==> config.mk <==
export PLATFORM = asap7
export DESIGN_NAME = rtc_timekeeper
export DESIGN_NICKNAME = d
export VERILOG_FILES = /design/src/rtl/rtc_timekeeper.sv
export SDC_FILE = /design/constraint.sdc
export NUM_CORES = 1
export LEC_CHECK = 0
export ABC_AREA = 1
export ABC_CLOCK_PERIOD_IN_PS = 380
export BUFFER_PORTS_ARGS = -buffer_cell BUFx3_ASAP7_75t_R
export CORE_ASPECT_RATIO = 1.25
export CORE_MARGIN = 1
export CORE_UTILIZATION = 31
export CORNER = TC
export CTS_CLUSTER_DIAMETER = 30
export DETAILED_ROUTE_END_ITERATION = 10
export PLACE_DENSITY_LB_ADDON = 0.12
export SLEW_MARGIN = 25
export SYNTH_ARGS = -nofsm -noshare
export SYNTH_HDL_FRONTEND = slang
export SYNTH_SLANG_ARGS = --single-unit
==> constraint.sdc <==
# times in ps, capacitances in fF
create_clock -name clk -period 380 [get_ports clk]
set_input_delay 38 -clock clk [delete_from_list [all_inputs] [get_ports clk]]
set_output_delay 38 -clock clk [all_outputs]
set_load 0.5 [all_outputs]
==> src/rtl/rtc_timekeeper.sv <==
// Real-time-clock core: prescales clk to a one-second tick and keeps hh:mm:ss,
// a wrapping day count, a range-checked load, an hh:mm alarm and a 12-hour view.
module rtc_timekeeper #(
  parameter int CLK_DIV = 50_000_000,
  parameter int DAY_W   = 16
) (
  input  logic             clk,
  input  logic             reset,
  input  logic             run,
  input  logic             load,
  input  logic [5:0]       ss_in,
  input  logic [5:0]       mm_in,
  input  logic [5:0]       hh_in,
  input  logic             alarm_wr,
  input  logic [5:0]       al_mm_in,
  input  logic [5:0]       al_hh_in,
  input  logic             alarm_en,
  input  logic             alarm_clr,
  output logic [5:0]       ss,
  output logic [5:0]       mm,
  output logic [5:0]       hh,
  output logic [3:0]       hh12,
  output logic             pm,
  output logic [DAY_W-1:0] day_cnt,
  output logic             sec_tick,
  output logic             day_tick,
  output logic             alarm_flag,
  output logic             load_err
);

  localparam int PW = (CLK_DIV > 2) ? $clog2(CLK_DIV) : 1;

  logic [PW-1:0]    presc_reg;
  logic [5:0]       ss_reg, mm_reg, hh_reg;
  logic [5:0]       al_mm_reg, al_hh_reg;
  logic [DAY_W-1:0] day_reg;
  logic             sec_tick_reg, day_tick_reg, alarm_flag_reg, load_err_reg;

  // Range checks: fields 0..2 are the time load, 3..4 the alarm write.
  logic [5:0] fld_in [5];
  logic [4:0] fld_ok;

  assign fld_in[0] = ss_in;
  assign fld_in[1] = mm_in;
  assign fld_in[2] = hh_in;
  assign fld_in[3] = al_mm_in;
  assign fld_in[4] = al_hh_in;

  generate
    for (genvar gi = 0; gi < 5; gi++) begin : g_range
      localparam logic [5:0] LIM = (gi == 2 || gi == 4) ? 6'd24 : 6'd60;
      assign fld_ok[gi] = (fld_in[gi] < LIM);
    end
  endgenerate

  logic load_ok, alarm_ok, load_take, alarm_take, inc, inc_take;

  assign load_ok    = &fld_ok[2:0];
  assign alarm_ok   = &fld_ok[4:3];
  assign load_take  = load && load_ok;
  assign alarm_take = alarm_wr && alarm_ok;
  assign inc        = run && (presc_reg == PW'(CLK_DIV - 1));
  // A valid load overrides a coinciding increment entirely.
  assign inc_take   = inc && !load_take;

  logic       ss_wrap, mm_wrap, hh_wrap, midnight, alarm_hit;
  logic [5:0] ss_next, mm_next, hh_next;

  assign ss_wrap  = (ss_reg == 6'd59);
  assign mm_wrap  = (mm_reg == 6'd59);
  assign hh_wrap  = (hh_reg == 6'd23);
  assign midnight = ss_wrap && mm_wrap && hh_wrap;

  assign ss_next = ss_wrap ? 6'd0 : ss_reg + 6'd1;
  assign mm_next = ss_wrap ? (mm_wrap ? 6'd0 : mm_reg + 6'd1) : mm_reg;
  assign hh_next = (ss_wrap && mm_wrap) ? (hh_wrap ? 6'd0 : hh_reg + 6'd1) : hh_reg;

  // ss_next is zero exactly when seconds wrap.
  assign alarm_hit = alarm_en && ss_wrap && (mm_next == al_mm_reg) && (hh_next == al_hh_reg);

  always_ff @(posedge clk or negedge reset) begin
    if (!reset) begin
      presc_reg      <= '0;
      ss_reg         <= '0;
      mm_reg         <= '0;
      hh_reg         <= '0;
      al_mm_reg      <= '0;
      al_hh_reg      <= '0;
      day_reg        <= '0;
      sec_tick_reg   <= 1'b0;
      day_tick_reg   <= 1'b0;
      alarm_flag_reg <= 1'b0;
      load_err_reg   <= 1'b0;
    end else begin
      if (load_take) begin
        presc_reg <= '0;
      end else if (run) begin
        presc_reg <= inc ? '0 : presc_reg + PW'(1);
      end

      if (load_take) begin
        ss_reg <= ss_in;
        mm_reg <= mm_in;
        hh_reg <= hh_in;
      end else if (inc_take) begin
        ss_reg <= ss_next;
        mm_reg <= mm_next;
        hh_reg <= hh_next;
      end

      if (inc_take && midnight) begin
        day_reg <= day_reg + DAY_W'(1);
      end

      sec_tick_reg <= inc_take;
      day_tick_reg <= inc_take && midnight;

      if (inc_take && alarm_hit) begin
        alarm_flag_reg <= 1'b1;
      end else if (alarm_clr) begin
        alarm_flag_reg <= 1'b0;
      end

      if (alarm_take) begin
        al_mm_reg <= al_mm_in;
        al_hh_reg <= al_hh_in;
      end

      if (load || alarm_wr) begin
        load_err_reg <= (load && !load_ok) || (alarm_wr && !alarm_ok);
      end
    end
  end

  logic [5:0] hh_m12;
  logic [3:0] hh12_next;

  assign hh_m12 = hh_reg - 6'd12;

  always_comb begin
    hh12_next = hh_reg[3:0];
    if (hh_reg == 6'd0) begin
      hh12_next = 4'd12;
    end else if (hh_reg > 6'd12) begin
      hh12_next = hh_m12[3:0];
    end
  end

  assign ss         = ss_reg;
  assign mm         = mm_reg;
  assign hh         = hh_reg;
  assign hh12       = hh12_next;
  assign pm         = (hh_reg >= 6'd12);
  assign day_cnt    = day_reg;
  assign sec_tick   = sec_tick_reg;
  assign day_tick   = day_tick_reg;
  assign alarm_flag = alarm_flag_reg;
  assign load_err   = load_err_reg;

endmodule
==> flow_summary.json, run 1 <==
{
  "crit_type": "flip-flop to flip-flop",
  "reg2reg_slack_ps": 18,
  "power.total_uw": 566.9,
  "core_area_um2": 242.6,
  "timing.clock.skew_ps": 5.862,
  "numPortBuffers": 79,
  "largest_reg_flops": 26,
  "routedWlPerCell_um": 1.990,
  "setup_violations": 0,
  "start_util_pct": 31.69,
  "drc": 0,
  "cts-root-buf": "BUFx4",
  "ys.flop_type": "DFFASRHQNx1",
  "min_period_over_period_pct": 95.31,
  "synth.avg_cell_area_um2": 0.1326,
  "maxCapViolCount": 0,
  "synth-xor-area-share_pct": 5.044,
  "dieArea_um2": 315.4,
  "rsz0062_at_grt": "false",
  "clk_latency_ps": 66,
  "rr_worst_depth": 12,
  "seqCellArea_um2": 28.81,
  "yosysSeqAreaShare_pct": 37.47,
  "synth-compound-area-share_pct": 16.06,
  "final_area_um2": 93.21,
  "synth_comb_area_leader": "simple AND/OR/NAND/NOR gates",
  "min_path_type": "input pin to flip-flop",
  "place_hpwl_mm": 1.388,
  "async_reset_ff_share_pct": 100.0,
  "synthAdderAreaFrac_pct": 0.1706,
  "clk_pin_slew_ps": 26,
  "via_per_inst": 6.274,
  "p_leak_nw": 69.21,
  "syn_inst": 580,
  "vias": 5559,
  "dpl_cell_area_um2": 90.28,
  "htree_levels": 3,
  "postRouteAntennaNets": 0,
  "drv_slew": 0,
  "min_period_ps": 362.2,
  "status": "complete, no violations",
  "power_density_nw_per_um2": 6082,
  "diodes": 0,
  "required_ps": 427,
  "ys_warn_count": 1,
  "netlist_area_um2": 76.90,
  "synth-seq-cells": 76,
  "grt_pass1_wl_mm": 2.762,
  "max_freq_ghz": 2.761,
  "worstPathArrival_ps": 409,
  "gr-total-overflow": 0,
  "worstMarginPinSlew_ps": 197.6,
  "final_util_pct": 38.42,
  "grt_usage_pct": 6.920,
  "cts.sinks": 76,
  "hold_viol": 0,
  "relSlewSlack_pct": 38.25,
  "cp_max_fo": 9,
  "layout-area-overhead-vs-synth_pct": 21.22,
  "ir_worst_vdd_mv": 1.798,
  "cts_tree": "built",
  "first_pass_iters": 4,
  "ys_types": 45,
  "fill_cells": 1270,
  "grt_pass1_vias": 5411,
  "cts_inserted_buffers": 9,
  "holdPathStages": 3,
  "die_height_um": 19.61,
  "fin_setup_tns_ps": 0,
  "io_pins": 80,
  "final_layout_size_suffix_gt1_share_pct": 31.13,
  "critical_path.endpoint_type": "flip-flop",
  "multi_input_area_um2": 41.80,
  "synth-simple-area-share_pct": 33.09,
  "finalNetCount": 790,
  "drt-initial-drc-count": 110,
  "row_count": 64,
  "drt-total-wl_mm": 1.763,
  "fp.dieW_um": 16.09,
  "cp-start-kind": "flip-flop",
  "clock_path_buffers": 2,
  "place.gp.congestion": 0.5652,
  "grt_max_degree": 54
}
-- worst paths after layout --
check                            from           end
hold / removal                    run  presc_reg[1]
setup / recovery                mm[2]   day_cnt[14]
min in group asynchronous       reset         ss[1]
max in group asynchronous       reset  al_hh_reg[3]
setup reg to reg                mm[2]   day_cnt[14]
hold reg to reg            day_cnt[8]    day_cnt[8]
-- layout by cell type, fill, tap and decap left out, types with 2 or more instances in the layout --
cell / count
INVx1: 82
NOR3x1: 8
NOR2x2: 9
BUFx3: 91
NOR2x1: 55
AO21x1: 20
AOI21x1: 17
BUFx2: 17
BUFx4: 9
AO221x1: 14
NAND3x1: 11
OAI21x1: 29
NAND2x2: 10
AOI22x1: 2
XNOR2x2: 4
TIEHIx1: 76
AND3x1: 49
INVx2: 8
INVx3: 5
OR3x1: 5
NAND2x1: 54
OA21x2: 20
OR4x1: 7
AND2x2: 25
AND3x2: 3
AO21x2: 3
AND5x1: 3
XOR2x2: 18
AND4x1: 9
NAND3x2: 2
DFFASRHQNx1: 76
BUFx8: 2
-- logic make-up after synthesis --
logic type	after synthesis
compound gates	109
xor+xnor	24
fa+ha+maj	1
buf+inv	116
flops	76
other cells	1
simple gates	253
-- final cells by class --
type	instances	area share [%]
Sequential cell	76	30.91
Clock buffer	13	1.658
Tap cell	128	4.004
Multi-Input combinational cell	387	44.85
Inverter	95	4.833
Timing Repair Buffer	108	9.948
Tie cell	76	3.566
Clock inverter	3	0.2346
-- metrics by stage --
step                      setup WS (ps)  instances  hold slack, ps
after floorplan                   45.39        655           16.84
after global placement            27.02        854           58.64
after detailed placement          18.76        854           58.85
after CTS                         16.73        886          0.8825
after global routing             0.6360        886          0.7259
final                             17.81        886           5.564
-- worst max-delay path: stages, from the launching register on --
cell and delay, ps:
DFFASRHQNx1 80, INVx4 27, NOR2x2 20, NAND3x2 31, INVx3 18, NAND2x2 22, NOR2x2 24, NAND2x2 21
INVx3 13, AND3x2 38, INVx6 19, NAND2x2 12, NAND2x2 11
-- synth_stat cells, types with 4 or more instances --
cell          n  area share, %
NAND2x1      54            6.1
OAI21x1      29            4.4
AOI21x1      17            2.6
DFFASRHQNx1  76             37
NAND2x2      10            1.9
AND2x2       25            2.8
BUFx2        17            1.6
XOR2x2       18            3.8
OR3x1         5           0.57
NAND3x1      11            2.3
OR4x1         7           0.93
AO21x1       20            2.3
INVx2         8           0.61
INVx1        82            4.7
XNOR2x2       4           0.83
NOR3x1        8            1.7
AND4x1        9            1.2
OA21x2       20            2.7
NOR2x1       55            6.3
NOR2x2        9            1.7
AO221x1      14            2.7
AND3x1       49            5.6
-- layer usage --
metal | wire length, um | vias to the layer above | global-route usage (%)
M7 | 0 | - | 0
M6 | 0 | 0 | 0
M5 | 88 | 0 | 2.815
M4 | 77 | 69 | 1.680
M3 | 899 | 188 | 14.50
M2 | 696 | 3140 | 14.63
M1 | - | 2162 | -
-- power by group --
group / internal [mW] / leakage (nW) / total, mW / switching (mW)
clock: 0.0767 / 2.16 / 0.161 / 0.0844
combinational: 0.0916 / 54.7 / 0.187 / 0.0954
sequential: 0.192 / 12.3 / 0.219 / 0.0271
-- repair_timing --
| action | CTS | global route |
|---|---|---|
| endpoints found under the hold margin | 32 | 0 |
| hold buffers | 16 | 0 |
| gates resized for setup | 0 | 0 |
| setup buffers | 0 | 0 |
| setup endpoints to repair | 0 | 0 |
Power figures use the tool's default switching activity.
==> run 2, diff against run 1 <==
--- a/config.mk
+++ b/config.mk
@@ -12,6 +12,7 @@
 export CORE_MARGIN = 1
 export CORE_UTILIZATION = 31
 export CORNER = TC
+export CTS_BUF_LIST = BUFx4_ASAP7_75t_R
 export CTS_CLUSTER_DIAMETER = 30
 export DETAILED_ROUTE_END_ITERATION = 10
 export PLACE_DENSITY_LB_ADDON = 0.12
==> run 2 against run 1 <==
  * Worst setup slack lost 0.76 ps
  * Flip-flop and latch count unchanged
  * Combinational power hardly changed
  * Critical endpoint unchanged
  * Largest cell class unchanged
  * Highest routed layer unchanged
  * Core utilization down 0.14 points
==> flow_summary.json, run 2 (synthesis gave the netlist of run 1 again) <==
{
  "clk_latency_ps": 67,
  "htree_levels": 3,
  "worstMarginPinSlew_ps": 197.8,
  "final_common_cell": "BUFx3",
  "vias": 5581,
  "drv_slew": 0,
  "startpoint": "mm[2]",
  "crit_type": "flip-flop to flip-flop",
  "final_layout_size_suffix_gt1_share_pct": 31.13,
  "dieArea_um2": 315.4,
  "place.gp.congestion": 0.5652,
  "first_pass_iters": 4,
  "dp_cells": 854,
  "place_hpwl_mm": 1.388,
  "final_cell_count_no_fill": 886,
  "finalNetCount": 790,
  "critical_path.endpoint_type": "flip-flop",
  "row_count": 64,
  "cp_max_fo": 9,
  "cts-root-buf": "BUFx4",
  "largest_reg_flops": 26,
  "ir_worst_vdd_mv": 1.606,
  "rsz0062_at_grt": "false",
  "cts_resized": 0,
  "numPortBuffers": 79,
  "power_density_nw_per_um2": 5853,
  "layout-area-overhead-vs-synth_pct": 20.76,
  "fp.dieW_um": 16.09,
  "setup_violations": 0,
  "cp-start-kind": "flip-flop",
  "fin_setup_tns_ps": 0,
  "p_leak_nw": 68.63,
  "cts_inserted_buffers": 9,
  "diodes": 0,
  "cts.sinks": 76,
  "via_per_inst": 6.299,
  "drc": 0,
  "core_area_um2": 242.6,
  "io_pins": 80,
  "routedWlPerCell_um": 1.990,
  "maxCapViolCount": 0,
  "drt-initial-drc-count": 126,
  "timing.clock.skew_ps": 5.873,
  "relSlewSlack_pct": 38.18,
  "mostFrequentLayoutCells": "BUFx3 (91), INVx1 (82), DFFASRHQNx1 (76), TIEHIx1 (76), NOR2x1 (55)",
  "grt_max_degree": 54,
  "max_freq_ghz": 2.755,
  "min_period_over_period_pct": 95.51,
  "rr_startpoint": "mm[2]",
  "power.total_uw": 543.6,
  "worstPathArrival_ps": 410,
  "drt-total-wl_mm": 1.763,
  "status": "complete, no violations",
  "reg2reg_slack_ps": 17,
  "required_ps": 427,
  "grt_pass1_wl_mm": 2.765,
  "start_util_pct": 31.69,
  "min_period_ps": 363.0,
  "hp-start": "run",
  "hold_viol": 0,
  "die_height_um": 19.61,
  "min_path_type": "input pin to flip-flop",
  "clk_pin_slew_ps": 27,
  "grt_usage_pct": 6.938,
  "cts_tree": "built",
  "gr-total-overflow": 0,
  "grt_pass1_vias": 5413,
  "clock_path_buffers": 2,
  "postRouteAntennaNets": 0
}
-- run 2: cell count changes in the layout (fill, tap and decap cells not counted) --
cell | previous run | this run
BUFx10 | 1 | 0
BUFx2 | 17 | 16
BUFx4 | 9 | 10
BUFx8 | 2 | 0
INVx2 | 8 | 11
-- run 2: final timing paths --
kind                                     end  cells after the start
max in group asynchronous       al_hh_reg[3]                      3
worst min register to register    day_cnt[8]                      1
min in group asynchronous              ss[1]                      2
worst min-delay path            presc_reg[1]                      3
worst max register to register   day_cnt[14]                     12
worst max-delay path             day_cnt[14]                     12
-- run 2: area by class of cell --
type / instances / area [um^2]
Inverter: 95 / 4.505
Fill cell: 1272 / 149.8
Clock inverter: 6 / 0.3937
Tap cell: 128 / 3.732
Tie cell: 76 / 3.324
Timing Repair Buffer: 108 / 9.273
Clock buffer: 10 / 1.021
Sequential cell: 76 / 28.81
Multi-Input combinational cell: 387 / 41.80
-- run 2: where the power goes --
part	switching, mW	internal, mW	total [mW]
clock	0.0857	0.0524	0.138
sequential	0.0272	0.192	0.219
combinational	0.0952	0.0916	0.187
-- run 2: timing repair --
action,in CTS,in global routing
setup buffers,0,0
hold buffers,16,0
hold endpoints to repair,32,0
-- run 2: routing by layer --
metal	part of all wire, %	wire length, um	GRT usage, %	vias to the layer above
M7	0	0	0	-
M6	0	0	0	0
M5	5.1	90	2.854	0
M4	4.5	80	1.680	77
M3	51	899	14.51	207
M2	39	693	14.67	3135
M1	-	-	-	2162
-- run 2: critical path: stages (launching register included) --
cell and delay (ps):
DFFASRHQNx1 80, INVx4 27, NOR2x2 20, NAND3x2 31, INVx3 18, NAND2x2 22
NOR2x2 24, NAND2x2 21, INVx3 13, AND3x2 38, INVx6 19, NAND2x2 12
NAND2x2 11
-- run 2: stage by stage --
stage                     worst slack, ps  cell area (um^2)  util (%)  hold WS (ps)
after CTS                           16.12             92.86     38.28        0.7023
after detailed placement            18.76             90.28     37.21         58.85
after global placement              27.02             90.28     37.21         58.64
after floorplan                     45.39             80.18         -         16.84
after global routing               0.3494             92.86     38.28        0.4738
final                               17.05             92.86     38.28         5.431
==> run 3, diff against run 2 <==
--- a/config.mk
+++ b/config.mk
@@ -8,8 +8,9 @@
 export ABC_AREA = 1
 export ABC_CLOCK_PERIOD_IN_PS = 380
 export BUFFER_PORTS_ARGS = -buffer_cell BUFx3_ASAP7_75t_R
+export CELL_PAD_IN_SITES_DETAIL_PLACEMENT = 2
+export CELL_PAD_IN_SITES_GLOBAL_PLACEMENT = 2
 export CORE_ASPECT_RATIO = 1.25
-export CORE_MARGIN = 1
 export CORE_UTILIZATION = 31
 export CORNER = TC
 export CTS_BUF_LIST = BUFx4_ASAP7_75t_R
==> run 3 against run 2 <==
  * Worst hold slack better by 0.44 ps
  * Critical path depth unchanged
  * Die area unchanged
  * First-iteration DRC count up 21%
  * Sequential power about the same
  * Global-route usage up 0.72 points
  * Critical path type unchanged
  * Critical endpoint is now day_cnt[13]
  * Largest cell class unchanged
==> flow_summary.json, run 3 (synthesis gave the netlist of run 1 again) <==
{
  "status": "complete, no violations",
  "cts_resized": 0,
  "routedWlPerCell_um": 2.195,
  "cts-root-buf": "BUFx4",
  "cp_max_fo": 9,
  "place_hpwl_mm": 1.550,
  "final_area_um2": 93.33,
  "die_height_um": 19.61,
  "grt_usage_pct": 7.658,
  "cp-start-kind": "flip-flop",
  "fin_setup_tns_ps": 0,
  "gr-total-overflow": 0,
  "critical_path.endpoint_type": "flip-flop",
  "final_util_pct": 38.47,
  "cts_tree": "built",
  "layout-area-overhead-vs-synth_pct": 21.37,
  "htree_levels": 3,
  "drt-initial-drc-count": 153,
  "dpl_cell_area_um2": 90.54,
  "finalNetCount": 795,
  "clock_path_buffers": 2,
  "via_per_inst": 6.382,
  "drc": 0,
  "dieArea_um2": 315.4,
  "vias": 5686,
  "first_pass_iters": 4,
  "clk_latency_ps": 66,
  "grt_max_degree": 46,
  "p_leak_nw": 69.34,
  "relSlewSlack_pct": 37.56,
  "drv_slew": 0,
  "fill_cells": 1505,
  "place.gp.congestion": 0.5351,
  "numPortBuffers": 79,
  "required_ps": 428,
  "crit_type": "flip-flop to flip-flop",
  "max_freq_ghz": 2.750,
  "final_common_cell": "BUFx3",
  "cts.sinks": 76,
  "maxCapViolCount": 0,
  "worstPathArrival_ps": 411,
  "hold_viol": 0,
  "fp.dieW_um": 16.09,
  "min_period_ps": 363.6,
  "diodes": 0,
  "min_period_over_period_pct": 95.70,
  "io_pins": 80,
  "mostFrequentLayoutCells": "BUFx3 (94), INVx1 (82), DFFASRHQNx1 (76), TIEHIx1 (76), NOR2x1 (55)",
  "final_layout_size_suffix_gt1_share_pct": 31.59,
  "largest_reg_flops": 26,
  "drt-total-wl_mm": 1.956,
  "row_count": 64,
  "ir_worst_vdd_mv": 1.520,
  "core_area_um2": 242.6,
  "clk_pin_slew_ps": 26,
  "grt_pass1_vias": 5721,
  "cts_inserted_buffers": 9,
  "postRouteAntennaNets": 0,
  "min_path_type": "input pin to flip-flop",
  "start_util_pct": 31.69,
  "setup_violations": 0,
  "timing.clock.skew_ps": 5.187,
  "rsz0062_at_grt": "false",
  "worstMarginPinSlew_ps": 199.8,
  "grt_pass1_wl_mm": 3.088,
  "power_density_nw_per_um2": 5935
}
-- run 3: critical path, stage by stage, from the launching register on --
cell and delay, ps:
DFFASRHQNx1 81, INVx4 27, NOR2x2 20, NAND3x2 30, INVx3 19, NAND2x2 23, NOR2x2 24, NAND2x2 22
INVx3 13, AND3x2 38, INVx6 19, NAND2x1 13, OAI21x1 10
-- run 3: cell type report --
type | count | area [um^2] | area share [%]
clock buffers | 11 | 1.123 | 1.203
clock inverters | 5 | 0.3499 | 0.3749
inverters | 95 | 4.505 | 4.827
multi-input cells | 387 | 41.80 | 44.79
flip-flops and latches | 76 | 28.81 | 30.87
well taps | 128 | 3.732 | 3.999
tie cells | 76 | 3.324 | 3.562
repair buffers | 113 | 9.681 | 10.37
-- run 3: metal layers --
metal	GRT usage, %	vias up	wire [um]
M3	16.95	200	1054
M5	1.996	0	60
M4	1.667	59	83
M6	0	0	0
M1	-	2170	-
M2	16.28	3257	758
M7	0	-	0
-- run 3: worst paths after layout --
kind | from | end | slack, ps | depth (start not counted)
max | mm[2] | day_cnt[13] | 16 | 12
min | ss_in[4] | ss[4] | 6 | 3
max reg2reg | mm[2] | day_cnt[13] | 16 | 12
min reg2reg | day_cnt[8] | day_cnt[8] | 58 | 1
max in group asynchronous | reset | presc_reg[18] | 275 | 4
min in group asynchronous | reset | al_hh_reg[2] | 11 | 3
-- run 3: report_power, final --
part / switching (mW) / internal [mW] / total, mW
sequential: 0.0265 / 0.191 / 0.218
combinational: 0.0980 / 0.0929 / 0.191
clock: 0.0884 / 0.0566 / 0.145
-- run 3: timing repair --
item,4_1_cts,5_1_grt
setup buffers,0,0
hold buffers,18,0
endpoints found under the hold margin,46,0
-- run 3: metrics by stage --
step,setup slack (ps),std cells,hold WS [ps],total power [mW]
final,16.35,891,5.873,0.5539
after global routing,1.187,891,1.533,0.5798
after CTS,17.21,891,2.670,0.5621
after detailed placement,14.00,857,56.13,0.4129
after global placement,28.49,857,54.99,0.4107
after floorplan,45.39,655,16.84,0.3583
